The PDK used here is ASAP7 with modified .lib files: the timing, capacitance and power values were changed, while the .lef, .gds and wire RC files are unchanged. All results below are for the modified .lib, and differ from what the original PDK gives.

==> src/rtl/prio_arbiter_rr.sv <==
// Registered N-way request arbiter: fixed-priority or round-robin selection,
// grant held while the winner keeps requesting, optional hold limit for fairness.
module prio_arbiter_rr #(
    parameter int N        = 4,
    parameter int IDX_W    = 2,
    parameter int MAX_HOLD = 0
) (
    input  logic             clk,
    input  logic             rst,
    input  logic [N-1:0]     req,
    input  logic             rr_en,
    output logic [N-1:0]     gnt,
    output logic [IDX_W-1:0] gnt_idx,
    output logic             gnt_valid
);

    localparam logic [1:0] S_IDLE  = 2'd0;
    localparam logic [1:0] S_GRANT = 2'd1;

    localparam int CNT_MAX = (MAX_HOLD > 0) ? MAX_HOLD : 1;
    localparam int CNT_W   = $clog2(CNT_MAX + 1);

    logic [1:0]       state_q, state_d;
    logic [N-1:0]     gnt_q, gnt_d;
    logic [IDX_W-1:0] idx_q, idx_d;
    logic [IDX_W-1:0] ptr_q, ptr_d;
    logic [CNT_W-1:0] cnt_q, cnt_d;

    logic [N-1:0]     cand;
    logic [IDX_W-1:0] fp_idx;
    logic [IDX_W-1:0] rr_idx;
    logic [IDX_W-1:0] win_idx;
    logic             held;
    logic             pending;
    logic             hold_up;
    logic             take;
    int               rr_best;
    int               rr_dist;

    // The current winner is masked out, so one vector serves both a fresh
    // pick after a drop and the forced hand-over when the hold limit hits.
    assign cand    = req & ~gnt_q;
    assign held    = |(req & gnt_q);
    assign pending = |cand;
    assign hold_up = (MAX_HOLD != 0) && (cnt_q == CNT_W'(CNT_MAX));

    always_comb begin : fixed_pick
        fp_idx = '0;
        for (int i = 0; i < N; i++) begin
            if (cand[i]) begin
                fp_idx = IDX_W'(i);
            end
        end
    end

    // Round-robin: the candidate with the smallest forward distance from ptr.
    always_comb begin : rr_pick
        rr_idx  = '0;
        rr_best = N;
        rr_dist = 0;
        for (int i = 0; i < N; i++) begin
            rr_dist = i - int'(ptr_q);
            if (rr_dist < 0) begin
                rr_dist = rr_dist + N;
            end
            if (cand[i] && (rr_dist < rr_best)) begin
                rr_best = rr_dist;
                rr_idx  = IDX_W'(i);
            end
        end
    end

    assign win_idx = rr_en ? rr_idx : fp_idx;

    always_comb begin : next_state
        state_d = state_q;
        gnt_d   = gnt_q;
        idx_d   = idx_q;
        ptr_d   = ptr_q;
        cnt_d   = cnt_q;
        take    = 1'b0;
        case (state_q)
            S_IDLE: begin
                if (pending) begin
                    take = 1'b1;
                end
            end
            S_GRANT: begin
                if (held) begin
                    if (hold_up && pending) begin
                        take = 1'b1;
                    end else if (cnt_q != CNT_W'(CNT_MAX)) begin
                        cnt_d = cnt_q + 1'b1;
                    end
                end else if (pending) begin
                    take = 1'b1;
                end else begin
                    state_d = S_IDLE;
                    gnt_d   = '0;
                end
            end
            default: begin
                state_d = S_IDLE;
                gnt_d   = '0;
            end
        endcase

        if (take) begin
            state_d        = S_GRANT;
            gnt_d          = '0;
            gnt_d[win_idx] = 1'b1;
            idx_d          = win_idx;
            cnt_d          = CNT_W'(1);
            if (win_idx == IDX_W'(N - 1)) begin
                ptr_d = '0;
            end else begin
                ptr_d = win_idx + 1'b1;
            end
        end
    end

    always_ff @(posedge clk or posedge rst) begin
        if (rst) begin
            state_q <= S_IDLE;
            gnt_q   <= '0;
            idx_q   <= '0;
            ptr_q   <= '0;
            cnt_q   <= '0;
        end else begin
            state_q <= state_d;
            gnt_q   <= gnt_d;
            idx_q   <= idx_d;
            ptr_q   <= ptr_d;
            cnt_q   <= cnt_d;
        end
    end

    assign gnt       = gnt_q;
    assign gnt_idx   = idx_q;
    assign gnt_valid = (state_q == S_GRANT);

endmodule

==> config.mk <==
export PLATFORM = asap7
export DESIGN_NAME = prio_arbiter_rr
export DESIGN_NICKNAME = d
export VERILOG_FILES = /design/src/rtl/prio_arbiter_rr.sv
export SDC_FILE = /design/constraint.sdc
export NUM_CORES = 1
export LEC_CHECK = 0
export BC_NLDM_LIB_FILES = /design/modified/asap7sc7p5t_AO_RVT_FF_nldm_211120.lib /design/modified/asap7sc7p5t_INVBUF_RVT_FF_nldm_220122.lib /design/modified/asap7sc7p5t_OA_RVT_FF_nldm_211120.lib /design/modified/asap7sc7p5t_SIMPLE_RVT_FF_nldm_211120.lib /design/modified/asap7sc7p5t_SEQ_RVT_FF_nldm_220123.lib
export BUFFER_PORTS_ARGS = -buffer_cell BUFx4_ASAP7_75t_R
export CAP_MARGIN = 20
export CORE_AREA = 1 1 5.1 5.3
export CORNER = BC
export DETAILED_ROUTE_END_ITERATION = 8
export DIE_AREA = 0 0 6.1 6.3
export PLACE_DENSITY = 0.81
export SKIP_CTS_REPAIR_TIMING = 1
export SYNTH_ARGS = -nofsm -noshare
export SYNTH_HDL_FRONTEND = slang
export SYNTH_SLANG_ARGS = --single-unit
==> constraint.sdc <==
# times in ps, capacitances in fF
create_clock -name clk -period 375 [get_ports clk]
set_clock_uncertainty 20 [all_clocks]
set_input_delay 18.75 -clock clk [delete_from_list [all_inputs] [get_ports clk]]
set_output_delay 18.75 -clock clk [all_outputs]
set_load 3 [all_outputs]
==> asap7_excerpts/config.mk <==
# Some lines of asap7/config.mk
# A value set with ?= is a default, which the design's own settings replace.
export DONT_USE_CELLS          = *x1p*_ASAP7* *xp*_ASAP7*
export DONT_USE_CELLS          += SDF* ICG*
export IO_PLACER_H             ?= M4
export IO_PLACER_V             ?= M5
export MIN_ROUTING_LAYER       ?= M2
export MIN_CLK_ROUTING_LAYER   ?= M4
export MAX_ROUTING_LAYER       ?= M7
==> asap7_excerpts/tech.lef <==
# Some lines of asap7/lef/asap7_tech_1x_201209.lef
LAYER M1
  TYPE ROUTING ;
  DIRECTION VERTICAL ;
  PITCH 0.036 ;
  WIDTH 0.018 ;
END M1
LAYER M2
  TYPE ROUTING ;
  DIRECTION HORIZONTAL ;
  WIDTH 0.018 ;
  PITCH 0.045 0.036 ;
END M2
LAYER M3
  TYPE ROUTING ;
  DIRECTION VERTICAL ;
  PITCH 0.036 ;
  WIDTH 0.018 ;
END M3
LAYER M4
  TYPE ROUTING ;
  DIRECTION HORIZONTAL ;
  PITCH 0.048 ;
  WIDTH 0.024 ;
END M4
LAYER M5
  TYPE ROUTING ;
  DIRECTION VERTICAL ;
  PITCH 0.048 ;
  WIDTH 0.024 ;
END M5
LAYER M6
  TYPE ROUTING ;
  DIRECTION HORIZONTAL ;
  PITCH 0.064 ;
  WIDTH 0.032 ;
END M6
LAYER M7
  TYPE ROUTING ;
  DIRECTION VERTICAL ;
  PITCH 0.064 ;
  WIDTH 0.032 ;
  TYPE ROUTING ;
  DIRECTION VERTICAL ;
END M7
# Some lines of asap7/lef/asap7sc7p5t_28_R_1x_220121a.lef
SITE asap7sc7p5t
  CLASS CORE ;
  SIZE 0.054 BY 0.270 ;
END asap7sc7p5t
==> asap7_excerpts/setRC.tcl <==
# Some lines of asap7/setRC.tcl
# kohm/um and fF/um, for estimates until the routed wires are extracted.
set_layer_rc -layer M2 -resistance 4.62311E-02 -capacitance 1.84542E-01
set_layer_rc -layer M3 -resistance 3.63251E-02 -capacitance 1.53955E-01
set_layer_rc -layer M4 -resistance 2.03083E-02 -capacitance 1.89434E-01
set_layer_rc -layer M5 -resistance 1.93005E-02 -capacitance 1.71593E-01
set_layer_rc -layer M6 -resistance 1.18619E-02 -capacitance 1.76146E-01
set_layer_rc -layer M7 -resistance 1.25311E-02 -capacitance 1.47030E-01
set_wire_rc -signal -resistance 3.23151E-02 -capacitance 1.73323E-01
set_wire_rc -clock -resistance 5.13971E-02 -capacitance 1.44549E-01
==> asap7_excerpts/modified/cells.lib <==
/* modified .lib: these are not the original PDK's values */
/* Excerpt of the modified library that the flow read. Cells: for some kinds of gate, the type with
   the most instances after synthesis of the first run. It also covers part of the worst setup path
   after layout of the first run. Delay tables are given for some arcs of that path, cut to the rows
   and columns near its slews and loads. Where several tables fit an arc's edges, the slowest sets
   its delay; tables that set no delay on this path are left out. Further tables are examples, with
   their first few index points only. All files have the units and conditions of the first.
   Everything else is left out. */
/* /design/modified/asap7sc7p5t_AO_RVT_FF_nldm_211120.lib (modified) */
library (asap7sc7p5t_AO_RVT_FF_nldm_211120) {
  delay_model : table_lookup;
  capacitive_load_unit (1,ff);
  leakage_power_unit : "1pW";
  time_unit : "1ps";
  voltage_unit : "1V";
  nom_voltage : 0.77;
  lu_table_template (delay_template_7x7_x1) {
    variable_1 : input_net_transition;
    variable_2 : total_output_net_capacitance;
  }
  power_lut_template (power_template_7x7_x1) {
    variable_1 : input_transition_time;
    variable_2 : total_output_net_capacitance;
  }
  cell (AO21x1_ASAP7_75t_R) {
    area : 0.08748;
    leakage_power () {
      value : 41.8277;
    }
    pin (Y) {
      direction : output;
      function : "(A1 * A2) + (B)";
      timing () {
        related_pin : "A1";
        timing_sense : positive_unate;
        timing_type : combinational;
        cell_rise (delay_template_7x7_x1) {
          index_1 ("5, 10");
          index_2 ("0.72, 1.44, 2.88");
          values ( \
            "10.0905, 11.952, 15.2862", \
            "10.809, 12.6735, 16.0033" \
          );
        }
      }
      internal_power () {
        related_pin : "B";
        when : "(!A1 * !A2)";
        rise_power (power_template_7x7_x1) {
          index_1 ("5, 10");
          index_2 ("0.72, 1.44, 2.88");
          values ( \
            "0.181862, 0.190418, 0.197837", \
            "0.17313, 0.18017, 0.187849" \
          );
        }
      }
    }
    pin (A1) {
      direction : input;
      capacitance : 0.496006;
      rise_capacitance : 0.496006;
      fall_capacitance : 0.489278;
    }
    pin (A2) {
      direction : input;
      capacitance : 0.507338;
      rise_capacitance : 0.507338;
      fall_capacitance : 0.507201;
    }
    pin (B) {
      direction : input;
      capacitance : 0.50757;
      rise_capacitance : 0.501454;
      fall_capacitance : 0.50757;
    }
  }
}
/* /design/modified/asap7sc7p5t_INVBUF_RVT_FF_nldm_220122.lib (modified) */
library (asap7sc7p5t_INVBUF_RVT_FF_nldm_211120) {
  lu_table_template (delay_template_7x7_x1) {
    variable_1 : input_net_transition;
    variable_2 : total_output_net_capacitance;
  }
  cell (BUFx6f_ASAP7_75t_R) {
    area : 0.1458;
    leakage_power () {
      value : 263.539;
    }
    pin (Y) {
      direction : output;
      function : "A";
      timing () {
        related_pin : "A";
        timing_sense : positive_unate;
        timing_type : combinational;
        cell_rise (delay_template_7x7_x1) {
          index_1 ("5, 10, 20");
          index_2 ("2.88, 5.76, 11.52");
          values ( \
            "9.39086, 10.8178, 13.2853", \
            "10.7144, 12.1341, 14.5801", \
            "12.8439, 14.2801, 16.7367" \
          );
        }
      }
    }
    pin (A) {
      direction : input;
      capacitance : 1.07986;
      rise_capacitance : 1.07986;
      fall_capacitance : 1.07699;
    }
  }
  cell (INVx1_ASAP7_75t_R) {
    area : 0.04374;
    leakage_power () {
      value : 16.9604;
    }
    pin (Y) {
      direction : output;
      function : "!A";
      timing () {
        related_pin : "A";
        timing_sense : negative_unate;
        timing_type : combinational;
        cell_rise (delay_template_7x7_x1) {
          index_1 ("5, 10");
          index_2 ("0.72, 1.44, 2.88");
          values ( \
            "3.4492, 4.76071, 7.32886", \
            "4.43076, 5.87751, 8.43409" \
          );
        }
      }
    }
    pin (A) {
      direction : input;
      capacitance : 0.55381;
      rise_capacitance : 0.553779;
      fall_capacitance : 0.55381;
    }
  }
}
/* /design/modified/asap7sc7p5t_OA_RVT_FF_nldm_211120.lib (modified) */
library (asap7sc7p5t_OA_RVT_FF_nldm_211120) {
  lu_table_template (delay_template_7x7_x1) {
    variable_1 : input_net_transition;
    variable_2 : total_output_net_capacitance;
  }
  cell (OA22x2_ASAP7_75t_R) {
    area : 0.1458;
    pin (Y) {
      direction : output;
      function : "(A1 * B1) + (A1 * B2) + (A2 * B1) + (A2 * B2)";
      timing () {
        related_pin : "A1";
        timing_sense : positive_unate;
        timing_type : combinational;
        when : "(!A2 * B1 * !B2)";
        cell_fall (delay_template_7x7_x1) {
          index_1 ("5, 10, 20, 40");
          index_2 ("1.44, 2.88");
          values ( \
            "14.2964, 16.4141", \
            "15.1531, 17.2669", \
            "16.9514, 19.0624", \
            "19.846, 22.0256" \
          );
        }
      }
    }
    pin (A1) {
      direction : input;
      capacitance : 0.586381;
      rise_capacitance : 0.579042;
      fall_capacitance : 0.586381;
    }
    pin (A2) {
      direction : input;
      capacitance : 0.623607;
      rise_capacitance : 0.623316;
      fall_capacitance : 0.623607;
    }
    pin (B1) {
      direction : input;
      capacitance : 0.540675;
      rise_capacitance : 0.540675;
      fall_capacitance : 0.540344;
    }
    pin (B2) {
      direction : input;
      capacitance : 0.593478;
      rise_capacitance : 0.593478;
      fall_capacitance : 0.587156;
    }
  }
  cell (OAI21x1_ASAP7_75t_R) {
    area : 0.11664;
    leakage_power () {
      value : 70.5124;
    }
    pin (Y) {
      direction : output;
      function : "(!A1 * !A2) + (!B)";
    }
    pin (A1) {
      direction : input;
      capacitance : 1.18964;
      rise_capacitance : 1.18964;
      fall_capacitance : 1.17592;
    }
    pin (A2) {
      direction : input;
      capacitance : 1.03576;
      rise_capacitance : 1.03451;
      fall_capacitance : 1.03576;
    }
    pin (B) {
      direction : input;
      capacitance : 1.32373;
      rise_capacitance : 1.32314;
      fall_capacitance : 1.32373;
    }
  }
}
/* /design/modified/asap7sc7p5t_SIMPLE_RVT_FF_nldm_211120.lib (modified) */
library (asap7sc7p5t_SIMPLE_RVT_FF_nldm_250407) {
  lu_table_template (delay_template_7x7) {
    variable_1 : input_net_transition;
    variable_2 : total_output_net_capacitance;
  }
  power_lut_template (power_template_7x7) {
    variable_1 : input_transition_time;
    variable_2 : total_output_net_capacitance;
  }
  cell (AND2x2_ASAP7_75t_R) {
    area : 0.08748;
    cell_leakage_power : 95.959;
    leakage_power () {
      value : 95.959;
    }
    pin (Y) {
      direction : output;
      function : "(A * B)";
    }
    pin (A) {
      direction : input;
      capacitance : 0.599459;
      rise_capacitance : 0.599459;
      fall_capacitance : 0.58749;
    }
    pin (B) {
      direction : input;
      capacitance : 0.611632;
      rise_capacitance : 0.610707;
      fall_capacitance : 0.611632;
    }
  }
  cell (AND4x2_ASAP7_75t_R) {
    area : 0.11664;
    pin (Y) {
      direction : output;
      function : "(A * B * C * D)";
      timing () {
        related_pin : "C";
        timing_sense : positive_unate;
        timing_type : combinational;
        cell_rise (delay_template_7x7) {
          index_1 ("20, 40, 80");
          index_2 ("1.44, 2.88");
          values ( \
            "25.3911, 28.3331", \
            "27.7037, 30.7068", \
            "31.4284, 34.4749" \
          );
        }
      }
    }
    pin (A) {
      direction : input;
      capacitance : 0.696259;
      rise_capacitance : 0.695114;
      fall_capacitance : 0.696259;
    }
    pin (B) {
      direction : input;
      capacitance : 0.650461;
      rise_capacitance : 0.650461;
      fall_capacitance : 0.638879;
    }
    pin (C) {
      direction : input;
      capacitance : 0.648049;
      rise_capacitance : 0.648049;
      fall_capacitance : 0.636092;
    }
    pin (D) {
      direction : input;
      capacitance : 0.666844;
      rise_capacitance : 0.666844;
      fall_capacitance : 0.653883;
    }
  }
  cell (NAND2x1_ASAP7_75t_R) {
    area : 0.08748;
    cell_leakage_power : 71.5623;
    leakage_power () {
      value : 71.5623;
    }
    pin (Y) {
      direction : output;
      function : "(!A) + (!B)";
      timing () {
        related_pin : "A";
        timing_sense : negative_unate;
        timing_type : combinational;
        cell_rise (delay_template_7x7) {
          index_1 ("5, 10");
          index_2 ("0.72, 1.44, 2.88");
          values ( \
            "5.42846, 6.83004, 9.55451", \
            "6.57579, 7.98574, 10.7288" \
          );
        }
      }
      internal_power () {
        related_pin : "B";
        rise_power (power_template_7x7) {
          index_1 ("5, 10, 20");
          index_2 ("0.72, 1.44, 2.88");
          values ( \
            "0.225323, 0.246351, 0.265591", \
            "0.205508, 0.223752, 0.244972", \
            "0.198503, 0.209417, 0.224059" \
          );
        }
      }
    }
    pin (A) {
      direction : input;
      capacitance : 0.863184;
      rise_capacitance : 0.863184;
      fall_capacitance : 0.836248;
    }
    pin (B) {
      direction : input;
      capacitance : 0.86444;
      rise_capacitance : 0.863152;
      fall_capacitance : 0.86444;
    }
  }
  cell (OR3x1_ASAP7_75t_R) {
    area : 0.08748;
    cell_leakage_power : 38.5876;
    leakage_power () {
      value : 38.5876;
    }
    pin (Y) {
      direction : output;
      function : "(A) + (B) + (C)";
      timing () {
        related_pin : "A";
        timing_sense : positive_unate;
        timing_type : combinational;
        cell_fall (delay_template_7x7) {
          index_1 ("5, 10");
          index_2 ("0.72, 1.44, 2.88, 5.76");
          values ( \
            "12.7794, 14.6001, 17.6198, 22.8638", \
            "13.6537, 15.4676, 18.4919, 23.7391" \
          );
        }
      }
    }
    pin (A) {
      direction : input;
      capacitance : 0.522956;
      rise_capacitance : 0.522956;
      fall_capacitance : 0.521974;
    }
    pin (B) {
      direction : input;
      capacitance : 0.49055;
      rise_capacitance : 0.481168;
      fall_capacitance : 0.49055;
    }
    pin (C) {
      direction : input;
      capacitance : 0.517014;
      rise_capacitance : 0.50653;
      fall_capacitance : 0.517014;
    }
  }
  cell (TIEHIx1_ASAP7_75t_R) {
    area : 0.04374;
    cell_leakage_power : 0.570798;
    leakage_power () {
      value : 0.570798;
    }
    pin (H) {
      direction : output;
      function : "1";
    }
  }
}
/* /design/modified/asap7sc7p5t_SEQ_RVT_FF_nldm_220123.lib (modified) */
library (asap7sc7p5t_SEQ_RVT_FF_nldm_220123) {
  lu_table_template (delay_template_7x7) {
    variable_1 : input_net_transition;
    variable_2 : total_output_net_capacitance;
  }
  power_lut_template (passive_power_template_7x1) {
    variable_1 : input_transition_time;
  }
  cell (DFFASRHQNx1_ASAP7_75t_R) {
    area : 0.37908;
    leakage_power () {
      value : 108.682;
    }
    pin (QN) {
      direction : output;
      function : "IQN";
      timing () {
        related_pin : "CLK";
        timing_sense : non_unate;
        timing_type : rising_edge;
        cell_rise (delay_template_7x7) {
          index_1 ("10, 20");
          index_2 ("1.44, 2.88, 5.76");
          values ( \
            "32.7608, 37.3101, 44.8573", \
            "34.8732, 39.4221, 46.9717" \
          );
        }
      }
    }
    pin (CLK) {
      direction : input;
      capacitance : 0.543404;
      rise_capacitance : 0.543404;
      fall_capacitance : 0.543195;
      internal_power () {
        when : "(!D * !RESETN * !SETN * !QN)";
        rise_power (passive_power_template_7x1) {
          index_1 ("5, 10, 20");
          values ( \
            "0.41478, 0.408778, 0.402965" \
          );
        }
      }
    }
    pin (D) {
      direction : input;
      capacitance : 0.673303;
      rise_capacitance : 0.673303;
      fall_capacitance : 0.670152;
    }
    pin (RESETN) {
      direction : input;
      capacitance : 0.867142;
      rise_capacitance : 0.867142;
      fall_capacitance : 0.864327;
    }
    pin (SETN) {
      direction : input;
      capacitance : 1.25762;
      rise_capacitance : 1.25508;
      fall_capacitance : 1.25762;
    }
    ff (IQN,IQNN) {
      clear : "!SETN";
      clocked_on : "CLK";
      next_state : "!D";
      preset : "!RESETN";
    }
  }
}
# results with the modified .lib
Yosys cells after proc, flatten, opt, wreduce, memory -nomap -nowiden
Cells that the tools add are included.
{"block": "word_totals", "reg_bits": 10, "word_cells": 68}
{"block": "op_classes", "muxes": 28, "n_reduce_logical": 9, "n_lt_le_gt_ge": 10, "n_addsub": 9, "n_eq_ne": 5, "bitwise": 3}
{"operator": "$mux W32", "n": 7}
{"operator": "$lt A32 B32 Y1", "n": 3}
{"operator": "$lt A32 B4 Y1 const B", "n": 1}
{"operator": "$add A3 B4 Y5 const B", "n": 4}
{"operator": "$mux W2", "n": 9}
{"operator": "$lt A3 B1 Y1 const B", "n": 4}
{"operator": "$mux W4", "n": 3}
{"operator": "$and A4 B4 Y4", "n": 2}
{"operator": "$pmux W4 S2", "n": 1}
{"operator": "$reduce_or A4 Y1", "n": 2}
{"operator": "$ne A3 B2 Y1 const B", "n": 2}
{"operator": "$sub A1 B2 Y3 const A", "n": 2}
{"operator": "$sub A2 B2 Y3 const A", "n": 2}
{"operator": "$logic_and A1 B1 Y1", "n": 5}
{"operator": "$mux W1", "n": 5}
{"operator": "$not A4 Y4", "n": 1}
{"operator": "$pmux W2 S2", "n": 1}
{"operator": "$lt A2 B3 Y1 const B", "n": 1}
{"operator": "$reduce_and A3 Y1", "n": 1}
{"operator": "$add A2 B1 Y2 const B", "n": 1}
{"operator": "$demux W1 S2", "n": 1}
{"operator": "$eq A2 B1 Y1 const B", "n": 1}
{"operator": "$eq A2 B2 Y1 const B", "n": 1}
{"operator": "$ge A2 B1 Y1 const B", "n": 1}
{"operator": "other kinds (3)", "n": 3}

Logic depth before layout (Yosys ltp)
Gate-level depths: netlist of the first run.
{"block": "logic_depth", "ltp_word": 21, "ltp_mapped": 7, "mapped_depth_nobuf": 6}

Worst setup path before layout of the first run
OpenSTA, ideal clock, no wires.
{"block": "synth_timing", "path_type": "register -> register", "startpoint": "reg ptr_q[1]", "endpoint": "reg ptr_q[1]", "t_required_ps": 350.7, "setup_time_ps": 4.3, "period_less_slack_ps": 172.2, "path_stages_with_launch": 8, "path_slack_ps": 202.8, "arrival_time_ps": 147.8, "cell_sequence": "DFFASRHQNx1 BUFx6f AND4x2 OAI21x1 OA211x2 OA22x2 OR3x1 OA211x2"}
{"block": "synth_via", "elab_chain_len": 18}
{"element": "start: declaration", "line_no": "26", "source": "logic [IDX_W-1:0] ptr_q, ptr_d;"}
{"element": "start signal: assignment", "line_no": "133", "source": "ptr_q <= ptr_d;"}
{"element": "$sub A1 B2 Y3", "line_no": "62", "source": "rr_dist = i - int'(ptr_q);"}
{"element": "$add A3 B4 Y5 / $lt A3 B1 Y1 (equally long branches)", "line_no": "64, 63"}
{"element": "$mux W32", "line_no": "63", "source": "if (rr_dist < 0) begin"}
{"element": "$lt A32 B4 Y1", "line_no": "66", "source": "if (cand[i] && (rr_dist < rr_best)) begin"}
{"element": "$logic_and A1 B1 Y1", "line_no": "66"}
{"element": "$mux W32", "line_no": "66"}
{"element": "$lt A32 B32 Y1", "line_no": "66"}
{"element": "$logic_and A1 B1 Y1", "line_no": "66"}
{"element": "[... 2 more ...]"}
{"element": "$logic_and A1 B1 Y1", "line_no": "66"}
{"element": "$mux W32", "line_no": "66"}
{"element": "$lt A32 B32 Y1", "line_no": "66"}
{"element": "$logic_and A1 B1 Y1", "line_no": "66"}
{"element": "$mux W2 *", "line_no": "66"}
{"element": "$mux W2 *", "line_no": "73", "source": "assign win_idx = rr_en ? rr_idx : fp_idx;"}
{"element": "$add A2 B1 Y2 / $eq A2 B2 Y1 (equally long branches)", "line_no": "117, 114"}
{"element": "$mux W2 *", "line_no": "114", "source": "if (win_idx == IDX_W'(N - 1)) begin"}
Every way passes the cells marked *; elsewhere a longest branch is shown, timed or not.
A chain may end at the register's enable or synchronous reset.

Worst setup path in the final report of the first run
Same ends and word-level chain as after synthesis.

Use of the excerpt's cells after synthesis of the first run
{"cell_type": "NAND2x1", "n": 11, "area_um2": 0.962}
{"cell_type": "INVx1", "n": 10, "area_um2": 0.437}
{"cell_type": "DFFASRHQNx1", "n": 9, "area_um2": 3.412}
{"cell_type": "AO21x1", "n": 7, "area_um2": 0.612}
{"cell_type": "OAI21x1", "n": 4, "area_um2": 0.467}
{"cell_type": "AND2x2", "n": 3, "area_um2": 0.262}
{"cell_type": "OR3x1", "n": 2, "area_um2": 0.175}
{"cell_type": "BUFx6f", "n": 1, "area_um2": 0.146}
{"cell_type": "OA22x2", "n": 1, "area_um2": 0.146}
{"cell_type": "AND4x2", "n": 1, "area_um2": 0.117}
{"cell_type": "TIEHIx1", "n": 1, "area_um2": 0.044}
{"cell_type": "types not in the excerpt (12)", "n": 18, "area_um2": 2.289}
{"cell_type": "total", "n": 68, "area_um2": 9.069}

Cell delays on the worst setup path of the routed design of the first run
Loads are pin plus wire capacitance. Wire resistance can move a delay away from a plain table lookup.
{"block": "layout_path_start", "path_type": "register -> register", "launch_clock_arrival_ps": 23.5}
{"cell_type": "DFFASRHQNx1", "pins": "CLK to QN", "edge_in_out": "rise to rise", "wire_delay_in_ps": 0.0, "input_transition_ps": 11.4, "fanout": 7, "load_cap_fF": 5.18, "cell_delay_ps": 43.4, "out_arrival_ps": 66.9}
{"cell_type": "AND4x2", "pins": "C to Y", "edge_in_out": "rise to rise", "wire_delay_in_ps": 0.3, "input_transition_ps": 32.9, "fanout": 2, "load_cap_fF": 1.91, "cell_delay_ps": 27.8, "out_arrival_ps": 95.0}
{"cell_type": "OAI21x1", "pins": "A2 to Y", "edge_in_out": "rise to fall", "wire_delay_in_ps": 0.1, "input_transition_ps": 12.3, "fanout": 1, "load_cap_fF": 0.52, "cell_delay_ps": 5.6, "out_arrival_ps": 100.7}
{"cell_type": "OA211x2", "pins": "C to Y", "edge_in_out": "fall to fall", "wire_delay_in_ps": 0.0, "input_transition_ps": 8.1, "fanout": 2, "load_cap_fF": 1.93, "cell_delay_ps": 23.5, "out_arrival_ps": 124.3}
{"cell_type": "OA22x2", "pins": "A1 to Y", "edge_in_out": "fall to fall", "wire_delay_in_ps": 0.1, "input_transition_ps": 10.1, "fanout": 3, "load_cap_fF": 2.75, "cell_delay_ps": 16.9, "out_arrival_ps": 141.3}
{"cell_type": "OR3x1", "pins": "A to Y", "edge_in_out": "fall to fall", "wire_delay_in_ps": 0.3, "input_transition_ps": 10.0, "fanout": 2, "load_cap_fF": 1.94, "cell_delay_ps": 16.4, "out_arrival_ps": 158.1}
{"cell_type": "OA211x2", "pins": "C to Y", "edge_in_out": "fall to fall", "wire_delay_in_ps": 0.1, "input_transition_ps": 10.7, "fanout": 1, "load_cap_fF": 0.74, "cell_delay_ps": 22.2, "out_arrival_ps": 180.4}
{"block": "layout_path_end", "arrival_time_ps": 180.4, "t_required_ps": 376.3, "path_slack_ps": 195.8}

# results with the modified .lib
==> summary.md, run 1 <==
| Metric | Value |
|---|---|
| Result of the run | `finished, final reports clean` |
| Rel. slew slack | `87.6%` |
| Final cell utilization of the core | `72.4%` |
| Data arrival at the endpoint of the critical path | `180 ps` |
| Antenna Violating Nets Remaining | `0` |
| TritonCTS clock tree | `done` |
| Count of final hold-check violations | `0` |
| Startpoint kind of the worst setup timing path | `register` |
| Overall routed net length | `172 µm` |
| Category of the critical setup timing path | `reg -> reg` |
| Async S/R FF share, synth | `100%` |
| Sw power | `0.0000168 W` |
| Count of maximum capacitance violations | `0` |
| Count of yosys warnings during synthesis | `1` |
| Summed instance area of the synthesized netlist | `9.07 µm²` |
| # clock sinks | `9` |
| H-Tree Depth | `1` |
| Core Box Area | `16.4 µm²` |
| Floorplan row count | `15` |
| Clock latency of the later-clocked register in the worst-skew pair | `24 ps` |
| Detailed-route wire length per cell | `1.39 µm` |
| Sort of element at the end of the critical path | `register` |
| Cell leakage power | `6.00 nW` |
| Vias post-DR | `729` |
| Horizontal die dimension | `6.10 µm` |
| Worst-case hold slack | `2.19 ps` |
| Via-to-Cell Ratio | `5.88` |
| Routing usage on M2 | `12.9%` |
| Critical path required time | `376 ps` |
| Maximum clock frequency | `5580 MHz` |
| Number of buffers inserted by port buffering | `13` |
| Pwr Density | `5820 nW/µm²` |
| Class of the most critical hold timing path | `in -> reg` |
| Cells after Synth | `68` |
| # DRC | `0` |
| Pre-antenna DRT Iters | `2` |
| Portion of synthesized cell area occupied by the leading cell type | `37.6%` |
| Number of DRC markers after the initial detailed-route iteration | `14` |
| Avg Cell Area, Syn | `0.133 µm²` |
| M4 usage | `3.10%` |
| Pin count of the biggest net entering global routing | `10` |
| Number of top-level pins | `14` |
| Sequential share of power | `48.7%` |
| Time the final worst path needs with I/O delays and setup | `179 ps` |
| Post-synth top area cell | `DFFASRHQNx1_ASAP7_75t_R` |
| Maximum buffer depth of the clock tree | `2` |
| Overall global routing resource usage | `5.71%` |
| Number of global-route vias before repair | `661` |
| Diodes inserted | `0` |
| Most used cells in the layout excluding fill and tap cells | `BUFx4_ASAP7_75t_R (13), INVx1_ASAP7_75t_R (11), NAND2x1_ASAP7_75t_R (11), DFFASRHQNx1_ASAP7_75t_R (9), TIEHIx1_ASAP7_75t_R (9)` |
| Global-route wire length before repair | `279 µm` |
| Synthesis-to-finish area growth | `31.0%` |
| Cell variety after synth | `23` |
| Post-synth top flop | `DFFASRHQNx1_ASAP7_75t_R` |
| Highest net fanout along the worst path | `7` |
| Final setup violation count | `0` |
| Internal portion of total power | `0.0000524 W` |
| Most frequent standard cell in the layout excluding fill and tap cells | `BUFx4_ASAP7_75t_R` |
| Clock power frac | `39.2%` |
| Setup repair after global routing missed its margin | `no` |
| Overflow left after global routing | `0` |
| Final period utilization | `47.8%` |
| Area of the die | `38.4 µm²` |
| Pins over their slew limit | `0` |
| Layout cell share with drive strength beyond 1 | `34.0%` |
| Synthesized flop and latch total | `9` |
| Biggest area contributors in the synthesized netlist | `DFFASRHQNx1_ASAP7_75t_R (38%), NAND2x1_ASAP7_75t_R (11%), AO21x1_ASAP7_75t_R (6.8%)` |
| Most utilized layer in the global route result | `M2` |
| Slew at the pin with the worst max-slew slack | `39.8 ps` |
| Total Power Consumption | `0.0000692 W` |
| Initial cell density of the core | `55.3%` |
| Detailed placement HPWL | `139 µm` |
| GR Util M3 | `11.1%` |
| Weighted congestion reported at the end of routability-driven placement | `0.511` |
| Sw Share | `24.3%` |
| Register-to-register setup slack | `196 ps` |
| Cts bufs inserted | `3` |
| Comb pwr share | `12.1%` |
| Final setup TNS | `0 ps` |
| Net count of the finished layout | `102` |
| CTS clk-pin slew, worst paths | `11 ps` |
| Portion of the post-synthesis area used by sequential elements | `37.6%` |
| Die Ht | `6.30 µm` |
| Root buf cell | `BUFx2_ASAP7_75t_R` |
| Peak ir drop on the vdd network | `2.34 mV` |
==> cell families (layout without fill, tap and decap cells) <==
kind of cell,count (synthesis),in the layout,share of synthesized area (%)
other cells,1,9,0.482
compound gates,25,25,32.6
simple gates,21,21,22.0
buf+inv,12,30,7.23
flops,9,9,37.6
==> path summary, 6_finish.rpt <==
kind	from	endpoint	cells after the start
setup / recovery	ptr_q[1]$_DFFE_PP0P_	ptr_q[1]$_DFFE_PP0P_	6
hold / removal	req[3]	state_q[0]$_DFFE_PP0P_	4
setup reg to reg	ptr_q[1]$_DFFE_PP0P_	ptr_q[1]$_DFFE_PP0P_	6
hold reg to reg	gnt_idx[0]$_DFFE_PP0P_	gnt_idx[0]$_DFFE_PP0P_	1
max in group asynchronous	rst	state_q[0]$_DFFE_PP0P_	4
min in group asynchronous	rst	gnt_idx[0]$_DFFE_PP0P_	4
==> state kept, by name, summed over array words and instances, names as in the netlist <==
name and count:
gnt_idx 2, ptr_q 2, state_q 1, gnt 4
==> final cells by class <==
cell class | instances | area [µm²]
clock buffers | 3 | 0.219
clock inverters | 1 | 0.0437
fillers | 93 | 4.52
inverters | 10 | 0.437
multi-input cells | 46 | 4.96
flip-flops and latches | 9 | 3.41
well taps | 30 | 0.875
tie cells | 9 | 0.394
repair buffers | 16 | 1.55
==> per-stage QoR <==
step / instance area, µm² / setup slack [ps] / instances
2_1_floorplan: 9.42 / 203 / 76
3_3_place_gp: 11.4 / 199 / 117
3_5_place_dp: 11.4 / 197 / 117
4_1_cts: 11.7 / 197 / 121
5_1_grt: 11.9 / 192 / 124
6_report: 11.9 / 196 / 124
==> synthesized netlist by cell type, drive strengths merged (2+ instances only) <==
cell / count
AOI22: 2
AO21: 7
DFFASRHQN: 9
INV: 10
BUF: 2
OA21: 2
OAI22: 3
AND2: 3
OAI21: 4
OA211: 3
OR3: 2
NAND2: 12
==> per-layer routing <==
metal  routed length (µm)  share of wire (%)
M3                     85                 49
M7                      0                  0
M5                      6                3.5
M6                      0                  0
M4                     18                 10
M2                     61                 35
==> worst max-delay path, cell delays in order (launching register included) <==
cell and delay, ps:
DFFASRHQNx1_ASAP7_75t_R 43, AND4x2_ASAP7_75t_R 28, OAI21x1_ASAP7_75t_R 6, OA211x2_ASAP7_75t_R 24, OA22x2_ASAP7_75t_R 17, OR3x1_ASAP7_75t_R 16, OA211x2_ASAP7_75t_R 22
==> power groups by stage <==
stage | clock, W | sequential [W] | combinational, W
2_1_floorplan | 0 | 0.0000344 | 0.00000338
3_3_place_gp | 0 | 0.0000344 | 0.00000743
3_5_place_dp | 0 | 0.0000344 | 0.00000747
4_1_cts | 0.0000271 | 0.0000337 | 0.00000748
5_1_grt | 0.0000278 | 0.0000337 | 0.00000878
6_report | 0.0000272 | 0.0000337 | 0.00000835
(Power assumes the default switching activity.)
==> inputs of run 2 (changes only) <==
--- a/config.mk
+++ b/config.mk
@@ -5,14 +5,15 @@
 export SDC_FILE = /design/constraint.sdc
 export NUM_CORES = 1
 export LEC_CHECK = 0
+export ABC_AREA = 1
 export BC_NLDM_LIB_FILES = /design/modified/asap7sc7p5t_AO_RVT_FF_nldm_211120.lib /design/modified/asap7sc7p5t_INVBUF_RVT_FF_nldm_220122.lib /design/modified/asap7sc7p5t_OA_RVT_FF_nldm_211120.lib /design/modified/asap7sc7p5t_SIMPLE_RVT_FF_nldm_211120.lib /design/modified/asap7sc7p5t_SEQ_RVT_FF_nldm_220123.lib
 export BUFFER_PORTS_ARGS = -buffer_cell BUFx4_ASAP7_75t_R
 export CAP_MARGIN = 20
-export CORE_AREA = 1 1 5.1 5.3
+export CORE_MARGIN = 1
+export CORE_UTILIZATION = 54
 export CORNER = BC
 export DETAILED_ROUTE_END_ITERATION = 8
-export DIE_AREA = 0 0 6.1 6.3
-export PLACE_DENSITY = 0.81
+export PLACE_DENSITY = 0.79
 export SKIP_CTS_REPAIR_TIMING = 1
 export SYNTH_ARGS = -nofsm -noshare
 export SYNTH_HDL_FRONTEND = slang
==> constraint.sdc (replaced) <==
# times in ps, capacitances in fF
create_clock -name clk -period 190 [get_ports clk]
set_clock_uncertainty 20 [all_clocks]
set_input_delay 9.5 -clock clk [delete_from_list [all_inputs] [get_ports clk]]
set_output_delay 9.5 -clock clk [all_outputs]
set_load 3 [all_outputs]
# results with the modified .lib
==> summary.md, run 2 <==
| Metric | Value |
|---|---|
| Result of the run | `finished, final reports clean` |
| Sw Share | `41.3% (+17 points)` |
| Diodes inserted | `0 (unchanged)` |
| Total of fill cells in the finished design | `90 (-3.2%)` |
| Core Box Area | `17.3 µm² (+5.3%)` |
| Most frequent standard cell in the layout excluding fill and tap cells | `NAND2x1_ASAP7_75t_R` |
| Weighted congestion reported at the end of routability-driven placement | `0.477 (-6.7%)` |
| Synthesized flop and latch total | `9 (unchanged)` |
| Peak ir drop on the vdd network | `13.9 mV (+500%)` |
| Sw power | `0.000260 W (+1400%)` |
| Clock power frac | `8.6% (-31 points)` |
| Setup repair after global routing missed its margin | `no` |
| Pre-antenna DRT Iters | `2 (unchanged)` |
| Overall global routing resource usage | `6.03% (+0.32 points)` |
| Portion of the post-synthesis area used by sequential elements | `34.0% (-3.7 points)` |
| Critical path required time | `184 ps (-193 ps)` |
| Dominant delay contributor by cell family on the critical path | `compound AO/OA/AOI/OAI gates` |
| Most used cell along the critical path | `NAND2x2_ASAP7_75t_R` |
| Length in cells of the worst reg-to-reg path | `10 (+4)` |
| Top cells by count, synth | `NAND2x1_ASAP7_75t_R (18), INVx1_ASAP7_75t_R (10), DFFASRHQNx1_ASAP7_75t_R (9), NAND2x2_ASAP7_75t_R (6)` |
| Number of global-route vias before repair | `701 (+6.1%)` |
| Most used cells in the layout excluding fill and tap cells | `NAND2x1_ASAP7_75t_R (18), BUFx4_ASAP7_75t_R (13), INVx1_ASAP7_75t_R (11), DFFASRHQNx1_ASAP7_75t_R (9), TIEHIx1_ASAP7_75t_R (9)` |
| Post-layout worst setup margin | `26.6 ps (-169 ps)` |
| Critical path, cell by cell | `NAND2x2 -> INVx3 -> NAND2x2 -> NAND2x1 -> AOI21x1 -> AOI21x1 -> NAND2x2 -> AOI21x1 -> NAND2x2 -> OA21x2` |
| Cell leakage power | `5.65 nW (-5.9%)` |
| Class of the most critical hold timing path | `in -> async` |
| Overall routed net length | `197 µm (+15%)` |
| Count of final hold-check violations | `0 (unchanged)` |
| # DRC | `0 (unchanged)` |
| TritonCTS clock tree | `done` |
| # clock sinks | `9 (unchanged)` |
| Worst-case hold slack | `1.46 ps (-0.730 ps)` |
| Final setup TNS | `0 ps (unchanged)` |
| Biggest area contributors in the synthesized netlist | `DFFASRHQNx1_ASAP7_75t_R (34%), NAND2x1_ASAP7_75t_R (16%), NAND2x2_ASAP7_75t_R (8.7%)` |
| Most repeated cell in the gate-level netlist after synthesis | `NAND2x1_ASAP7_75t_R` |
| Slew at the pin with the worst max-slew slack | `31.4 ps (-8.42 ps)` |
| Overflow left after global routing | `0 (unchanged)` |
| Cells after Synth | `80 (+18%)` |
| Final setup violation count | `0 (unchanged)` |
| Clock latency of the later-clocked register in the worst-skew pair | `24 ps (about the same)` |
| Time the final worst path needs with I/O delays and setup | `163 ps (-15.8 ps)` |
| CTS clk-pin slew, worst paths | `11 ps (about the same)` |
| Highest net fanout along the worst path | `4 (-3)` |
| Cell count along the critical path | `10 (+4)` |
| H-Tree Depth | `1 (unchanged)` |
| Sort of element at the end of the critical path | `register` |
| Rel. slew slack | `90.2% (+2.6 points)` |
| Count of maximum capacitance violations | `0 (unchanged)` |
| Library cell contributing the largest single delay on the critical path | `DFFASRHQNx1_ASAP7_75t_R` |
| Initial cell density of the core | `58.1% (+2.9 points)` |
| Post-synth top flop | `DFFASRHQNx1_ASAP7_75t_R` |
| Number of DRC markers after the initial detailed-route iteration | `3 (-11)` |
| Root buf cell | `BUFx2_ASAP7_75t_R` |
| Async S/R FF share, synth | `100% (unchanged)` |
| Floorplan row count | `15 (unchanged)` |
| Pin count of the biggest net entering global routing | `10 (unchanged)` |
| Worst path max stage delay | `41 ps (-2 ps)` |
| Area of the die | `39.9 µm² (+3.7%)` |
| Layout cell share with drive strength beyond 1 | `36.7% (+2.7 points)` |
| Post-synth top area cell | `DFFASRHQNx1_ASAP7_75t_R` |
| Internal portion of total power | `0.000369 W (+600%)` |
| Number of buffers inserted by port buffering | `13 (unchanged)` |
| Avg Cell Area, Syn | `0.126 µm² (-5.8%)` |
| Comb pwr share | `63.0% (+51 points)` |
| Startpoint kind of the worst setup timing path | `register` |
| Net count of the finished layout | `117 (+15%)` |
| Detailed placement HPWL | `162 µm (+17%)` |
| Final period utilization | `86.0% (+38 points)` |
| Portion of synthesized cell area occupied by the leading cell type | `34.0% (-3.7 points)` |
| Horizontal die dimension | `6.31 µm (+3.5%)` |
| Vias post-DR | `746 (+2.3%)` |
| Summed instance area of the synthesized netlist | `10.0 µm² (+11%)` |
| Synthesis-to-finish area growth | `30.9% (about the same)` |
| Worst slack at placement | `28.7 ps (-169 ps)` |
| Cts bufs inserted | `3 (unchanged)` |
| Via-to-Cell Ratio | `5.37 (-8.7%)` |
| Category of the critical setup timing path | `reg -> reg` |
| Maximum clock frequency | `6120 MHz (+9.7%)` |
| Data arrival at the endpoint of the critical path | `157 ps (-24 ps)` |
| Pwr Density | `47800 nW/µm² (+720%)` |
| Global-route wire length before repair | `301 µm (+7.9%)` |
| Maximum buffer depth of the clock tree | `2 (unchanged)` |
| Antenna Violating Nets Remaining | `0 (unchanged)` |
| Pins over their slew limit | `0 (unchanged)` |
| Die Ht | `6.31 µm (+0.21%)` |
| Number of flip-flops in the largest register | `4 (unchanged)` |
| Sum of buffers and inverters on the critical path | `1 (+1)` |
| Count of yosys warnings during synthesis | `1 (unchanged)` |
| Cell variety after synth | `18 (-22%)` |
| Number of top-level pins | `14 (unchanged)` |
| Sequential share of power | `28.4% (-20 points)` |
| Detailed-route wire length per cell | `1.42 µm (+2.2%)` |
## run 2: cell count changes in the layout (fill, tap and decap cells not counted), sizes merged, moves of 3 or more
cell | previous run | this run
NAND2 | 12 | 24
INV | 11 | 17
AOI21 | 0 | 4
NOR2 | 0 | 3
OA211 | 3 | 0
## run 2: layer usage
metal / wire (µm) / vias up / GRT usage, % / share of wire, %
M7: 0 / - / 0 / 0
M6: 0 / 0 / 0 / 0
M3: 102 / 43 / 12.4 / 52
M1: - / 298 / - / -
M2: 68 / 389 / 11.9 / 35
M4: 12 / 16 / 1.96 / 6.1
M5: 13 / 0 / 3.27 / 6.6
## run 2: stage by stage
step	total power, W	instance area [µm²]	cells	utilization (%)
after detailed placement	0.000573	12.5	130	72.5
after global placement	0.000568	12.5	130	72.5
final	0.000629	13.2	139	76.1
after floorplan	0.000496	10.4	88	-
after global routing	0.000649	13.2	139	76.1
after CTS	0.000628	12.8	134	74.0
## run 2: cells by family (layout without fill, tap and decap cells)
family / Yosys count / after routing / share of synthesized area (%)
buf+inv: 17 / 38 / 8.71
flops: 9 / 9 / 34.0
simple gates: 32 / 32 / 32.9
compound gates: 21 / 21 / 23.9
other cells: 1 / 9 / 0.435
## run 2: worst paths after layout
path / start / endpoint / slack [ps]
setup / recovery: gnt[0]$_DFFE_PP0P_ / ptr_q[0]$_DFFE_PP0P_ / 27
hold / removal: rst / gnt[1]$_DFFE_PP0P_ / 1
setup reg to reg: gnt[0]$_DFFE_PP0P_ / ptr_q[0]$_DFFE_PP0P_ / 27
hold reg to reg: gnt_idx[0]$_DFFE_PP0P_ / gnt_idx[0]$_DFFE_PP0P_ / 9
max in group asynchronous: rst / ptr_q[1]$_DFFE_PP0P_ / 119
min in group clk: req[3] / gnt[3]$_DFFE_PP0P_ / 2
## run 2: cell type report
cell class                 count  area [µm²]  area share [%]
clock inverter                 1      0.0437           0.333
tie                            9       0.394            2.99
inverter                      16       0.802            6.10
timing repair buffer          18        1.69            12.9
tap                           30       0.875            6.65
sequential                     9        3.41            25.9
multi-input combinational     53        5.72            43.5
clock buffer                   3       0.219            1.66
## run 2: worst register-to-register path: stages (launching register included)
cell and delay [ps]:
DFFASRHQNx1_ASAP7_75t_R 41, NAND2x2_ASAP7_75t_R 12, INVx3_ASAP7_75t_R 5, NAND2x2_ASAP7_75t_R 5, NAND2x1_ASAP7_75t_R 5, AOI21x1_ASAP7_75t_R 13
AOI21x1_ASAP7_75t_R 9, NAND2x2_ASAP7_75t_R 10, AOI21x1_ASAP7_75t_R 10, NAND2x2_ASAP7_75t_R 10, OA21x2_ASAP7_75t_R 14
## run 2: power groups by stage
stage | Clock [W] | Sequential, W | Combinational, W
floorplan | 0 | 0.000176 | 0.000320
global placement | 0 | 0.000179 | 0.000389
detailed placement | 0 | 0.000180 | 0.000393
CTS | 0.0000554 | 0.000178 | 0.000394
global route | 0.0000576 | 0.000180 | 0.000412
finish | 0.0000542 | 0.000178 | 0.000396
==> inputs of run 3 (changes only) <==
--- a/config.mk
+++ b/config.mk
@@ -10,10 +10,11 @@
 export BUFFER_PORTS_ARGS = -buffer_cell BUFx4_ASAP7_75t_R
 export CAP_MARGIN = 20
 export CORE_MARGIN = 1
-export CORE_UTILIZATION = 54
+export CORE_UTILIZATION = 57
 export CORNER = BC
+export CTS_BUF_LIST = BUFx4_ASAP7_75t_R
 export DETAILED_ROUTE_END_ITERATION = 8
-export PLACE_DENSITY = 0.79
+export PLACE_DENSITY = 0.82
 export SKIP_CTS_REPAIR_TIMING = 1
 export SYNTH_ARGS = -nofsm -noshare
 export SYNTH_HDL_FRONTEND = slang
# results with the modified .lib
==> summary.md, run 3 (synthesis results as in run 2) <==
| Metric | Value |
|---|---|
| Worst path max stage delay | `41 ps (about the same)` |
| Number of cells on the worst hold path | `4` |
| Number of top-level pins | `14 (unchanged)` |
| Peak ir drop on the vdd network | `14.8 mV (+5.8%)` |
| Initial cell density of the core | `59.7% (+1.5 points)` |
| # DRC | `0 (unchanged)` |
| CTS clk-pin slew, worst paths | `9 ps (-2 ps)` |
| Detailed-route wire length per cell | `1.35 µm (-4.7%)` |
| Number of global-route vias before repair | `689 (-1.7%)` |
| Cell count along the critical path | `11 (+1)` |
| Diodes inserted | `0 (unchanged)` |
| Maximum clock frequency | `6020 MHz (-1.6%)` |
| Layout cell share with drive strength beyond 1 | `37.3% (+0.58 points)` |
| Final setup TNS | `0 ps (unchanged)` |
| Overall routed net length | `189 µm (-4.1%)` |
| Number of buffers inserted by port buffering | `13 (unchanged)` |
| Library cell contributing the largest single delay on the critical path | `DFFASRHQNx1_ASAP7_75t_R` |
| Worst-case hold slack | `-0.905 ps (-2.37 ps)` |
| Root buf cell | `BUFx4_ASAP7_75t_R` |
| Sort of element at the end of the critical path | `register` |
| Overflow left after global routing | `0 (unchanged)` |
| Clock latency of the later-clocked register in the worst-skew pair | `29 ps (+6 ps)` |
| Total area of multi-input combinational cells | `5.72 µm² (unchanged)` |
| Slew at the pin with the worst max-slew slack | `30.2 ps (-1.20 ps)` |
| Sum of buffers and inverters on the critical path | `1 (unchanged)` |
| Setup repair after global routing missed its margin | `no` |
| Sw power | `0.000261 W (+0.43%)` |
| Count of final hold-check violations | `1 (+1)` |
| Failing checks | `negative hold slack` |
| Global-route wire length before repair | `295 µm (-2.0%)` |
| Rel. slew slack | `90.6% (+0.37 points)` |
| TritonCTS clock tree | `done` |
| # clock sinks | `9 (unchanged)` |
| Sequential share of power | `27.5% (-0.9 points)` |
| Synthesis-to-finish area growth | `32.5%` |
| Most used cell along the critical path | `NAND2x2_ASAP7_75t_R` |
| Horizontal die dimension | `6.20 µm (-1.8%)` |
| Result of the run | `finished with violations` |
| Clock power frac | `11.6% (+3.0 points)` |
| Die Ht | `6.20 µm (-1.8%)` |
| Critical path, cell by cell | `NAND2x2 -> INVx3 -> NAND2x2 -> NAND2x1 -> AOI21x1 -> AOI21x1 -> NAND2x2 -> AOI21x1 -> NAND2x1 -> NAND3x1 -> NAND2x2` |
| Startpoint kind of the worst setup timing path | `register` |
| Most used cells in the layout excluding fill and tap cells | `NAND2x1_ASAP7_75t_R (18), BUFx4_ASAP7_75t_R (16), INVx1_ASAP7_75t_R (11), DFFASRHQNx1_ASAP7_75t_R (9), TIEHIx1_ASAP7_75t_R (9)` |
| Pins over their slew limit | `0 (unchanged)` |
| Highest net fanout along the worst path | `4 (unchanged)` |
| Register-to-register setup slack | `24 ps (-3 ps)` |
| Count of maximum capacitance violations | `0 (unchanged)` |
| Final period utilization | `87.4% (+1.4 points)` |
| Class of the most critical hold timing path | `in -> reg` |
| Area of the die | `38.4 µm² (-3.6%)` |
| Floorplan row count | `15 (unchanged)` |
| Data arrival at the endpoint of the critical path | `165 ps (+8 ps)` |
| Pwr Density | `49000 nW/µm² (+2.6%)` |
| Length in cells of the worst reg-to-reg path | `11 (+1)` |
| Number of DRC markers after the initial detailed-route iteration | `0 (-3)` |
| Detailed placement HPWL | `151 µm (-6.5%)` |
| Overall global routing resource usage | `6.58% (+0.55 points)` |
| Most frequent standard cell in the layout excluding fill and tap cells | `NAND2x1_ASAP7_75t_R` |
| Antenna Violating Nets Remaining | `0 (unchanged)` |
| Comb pwr share | `60.8% (-2.2 points)` |
| Critical path required time | `189 ps (+5 ps)` |
| Pre-antenna DRT Iters | `1 (-1)` |
| Pin count of the biggest net entering global routing | `10 (unchanged)` |
| Net count of the finished layout | `118 (+0.85%)` |
| Weighted congestion reported at the end of routability-driven placement | `0.491 (+3.0%)` |
| Maximum buffer depth of the clock tree | `2 (unchanged)` |
| Internal portion of total power | `0.000392 W (+6.2%)` |
| Dominant delay contributor by cell family on the critical path | `simple AND/OR/NAND/NOR gates` |
| FF/Latch Area | `3.41 µm² (unchanged)` |
| Total of fill cells in the finished design | `86 (-4.4%)` |
| Vias post-DR | `797 (+6.8%)` |
| Cts bufs inserted | `3 (unchanged)` |
| Category of the critical setup timing path | `reg -> reg` |
| Core Box Area | `16.8 µm² (-2.5%)` |
| Final setup violation count | `0 (unchanged)` |
| H-Tree Depth | `1 (unchanged)` |
| Cell leakage power | `5.82 nW (+3.0%)` |
| Via-to-Cell Ratio | `5.69 (+6.1%)` |
| Sw Share | `40.0% (-1.3 points)` |
| Number of flip-flops in the largest register | `4 (unchanged)` |
| Time the final worst path needs with I/O delays and setup | `166 ps (+2.67 ps)` |
==> run 3: changes by cell type in the layout (fill, tap and decap cells not counted), sizes merged <==
cell | before | now
BUF | 21 | 22
==> run 3: worst paths after layout <==
path                                             start                endpoint
max in group asynchronous                          rst    ptr_q[0]$_DFFE_PP0P_
worst max-delay path                gnt[0]$_DFFE_PP0P_    ptr_q[1]$_DFFE_PP0P_
worst min register to register  gnt_idx[0]$_DFFE_PP0P_  gnt_idx[0]$_DFFE_PP0P_
min in group asynchronous                          rst  state_q[0]$_DFFE_PP0P_
worst min-delay path                            req[2]  state_q[0]$_DFFE_PP0P_
worst max register to register      gnt[0]$_DFFE_PP0P_    ptr_q[1]$_DFFE_PP0P_
==> run 3: routing by layer <==
layer	global-route usage (%)	wire length [µm]	vias to the layer above
M4	3.28	16	13
M2	13.4	64	434
M5	2.28	9	0
M3	13.3	98	50
M6	0	0	0
M7	0	0	-
M1	-	-	300
==> run 3: metrics by stage <==
step / worst slack [ps] / utilization, % / power [W] / cells / area (µm²)
floorplan: 35.8 / - / 0.000496 / 88 / 10.4
global placement: 28.0 / 74.4 / 0.000567 / 130 / 12.5
detailed placement: 26.6 / 74.4 / 0.000572 / 130 / 12.5
CTS: 25.6 / 76.5 / 0.000647 / 134 / 12.9
global route: 21.0 / 79.0 / 0.000669 / 140 / 13.3
finish: 24.0 / 79.0 / 0.000653 / 140 / 13.3
==> run 3: layout make-up <==
| cell class | instances | share of cell area (%) |
|---|---|---|
| Multi-Input combinational cell | 53 | 42.9 |
| Tie cell | 9 | 2.96 |
| Sequential cell | 9 | 25.6 |
| Tap cell | 30 | 6.57 |
| Clock buffer | 3 | 2.30 |
| Timing Repair Buffer | 19 | 13.3 |
| Clock inverter | 1 | 0.329 |
| Inverter | 16 | 6.02 |
==> run 3: power groups by stage <==
stage / logic, W / clock network (W) / registers [W]
after floorplan: 0.000320 / 0 / 0.000176
after global placement: 0.000387 / 0 / 0.000180
after detailed placement: 0.000391 / 0 / 0.000181
after CTS: 0.000392 / 0.0000754 / 0.000180
after global routing: 0.000410 / 0.0000775 / 0.000181
final: 0.000397 / 0.0000760 / 0.000180
==> run 3: tightest hold or removal path, cell delays in order <==
cell and delay [ps]:
BUFx4_ASAP7_75t_R 13, AO22x1_ASAP7_75t_R 10, OR2x2_ASAP7_75t_R 12, AO21x1_ASAP7_75t_R 12
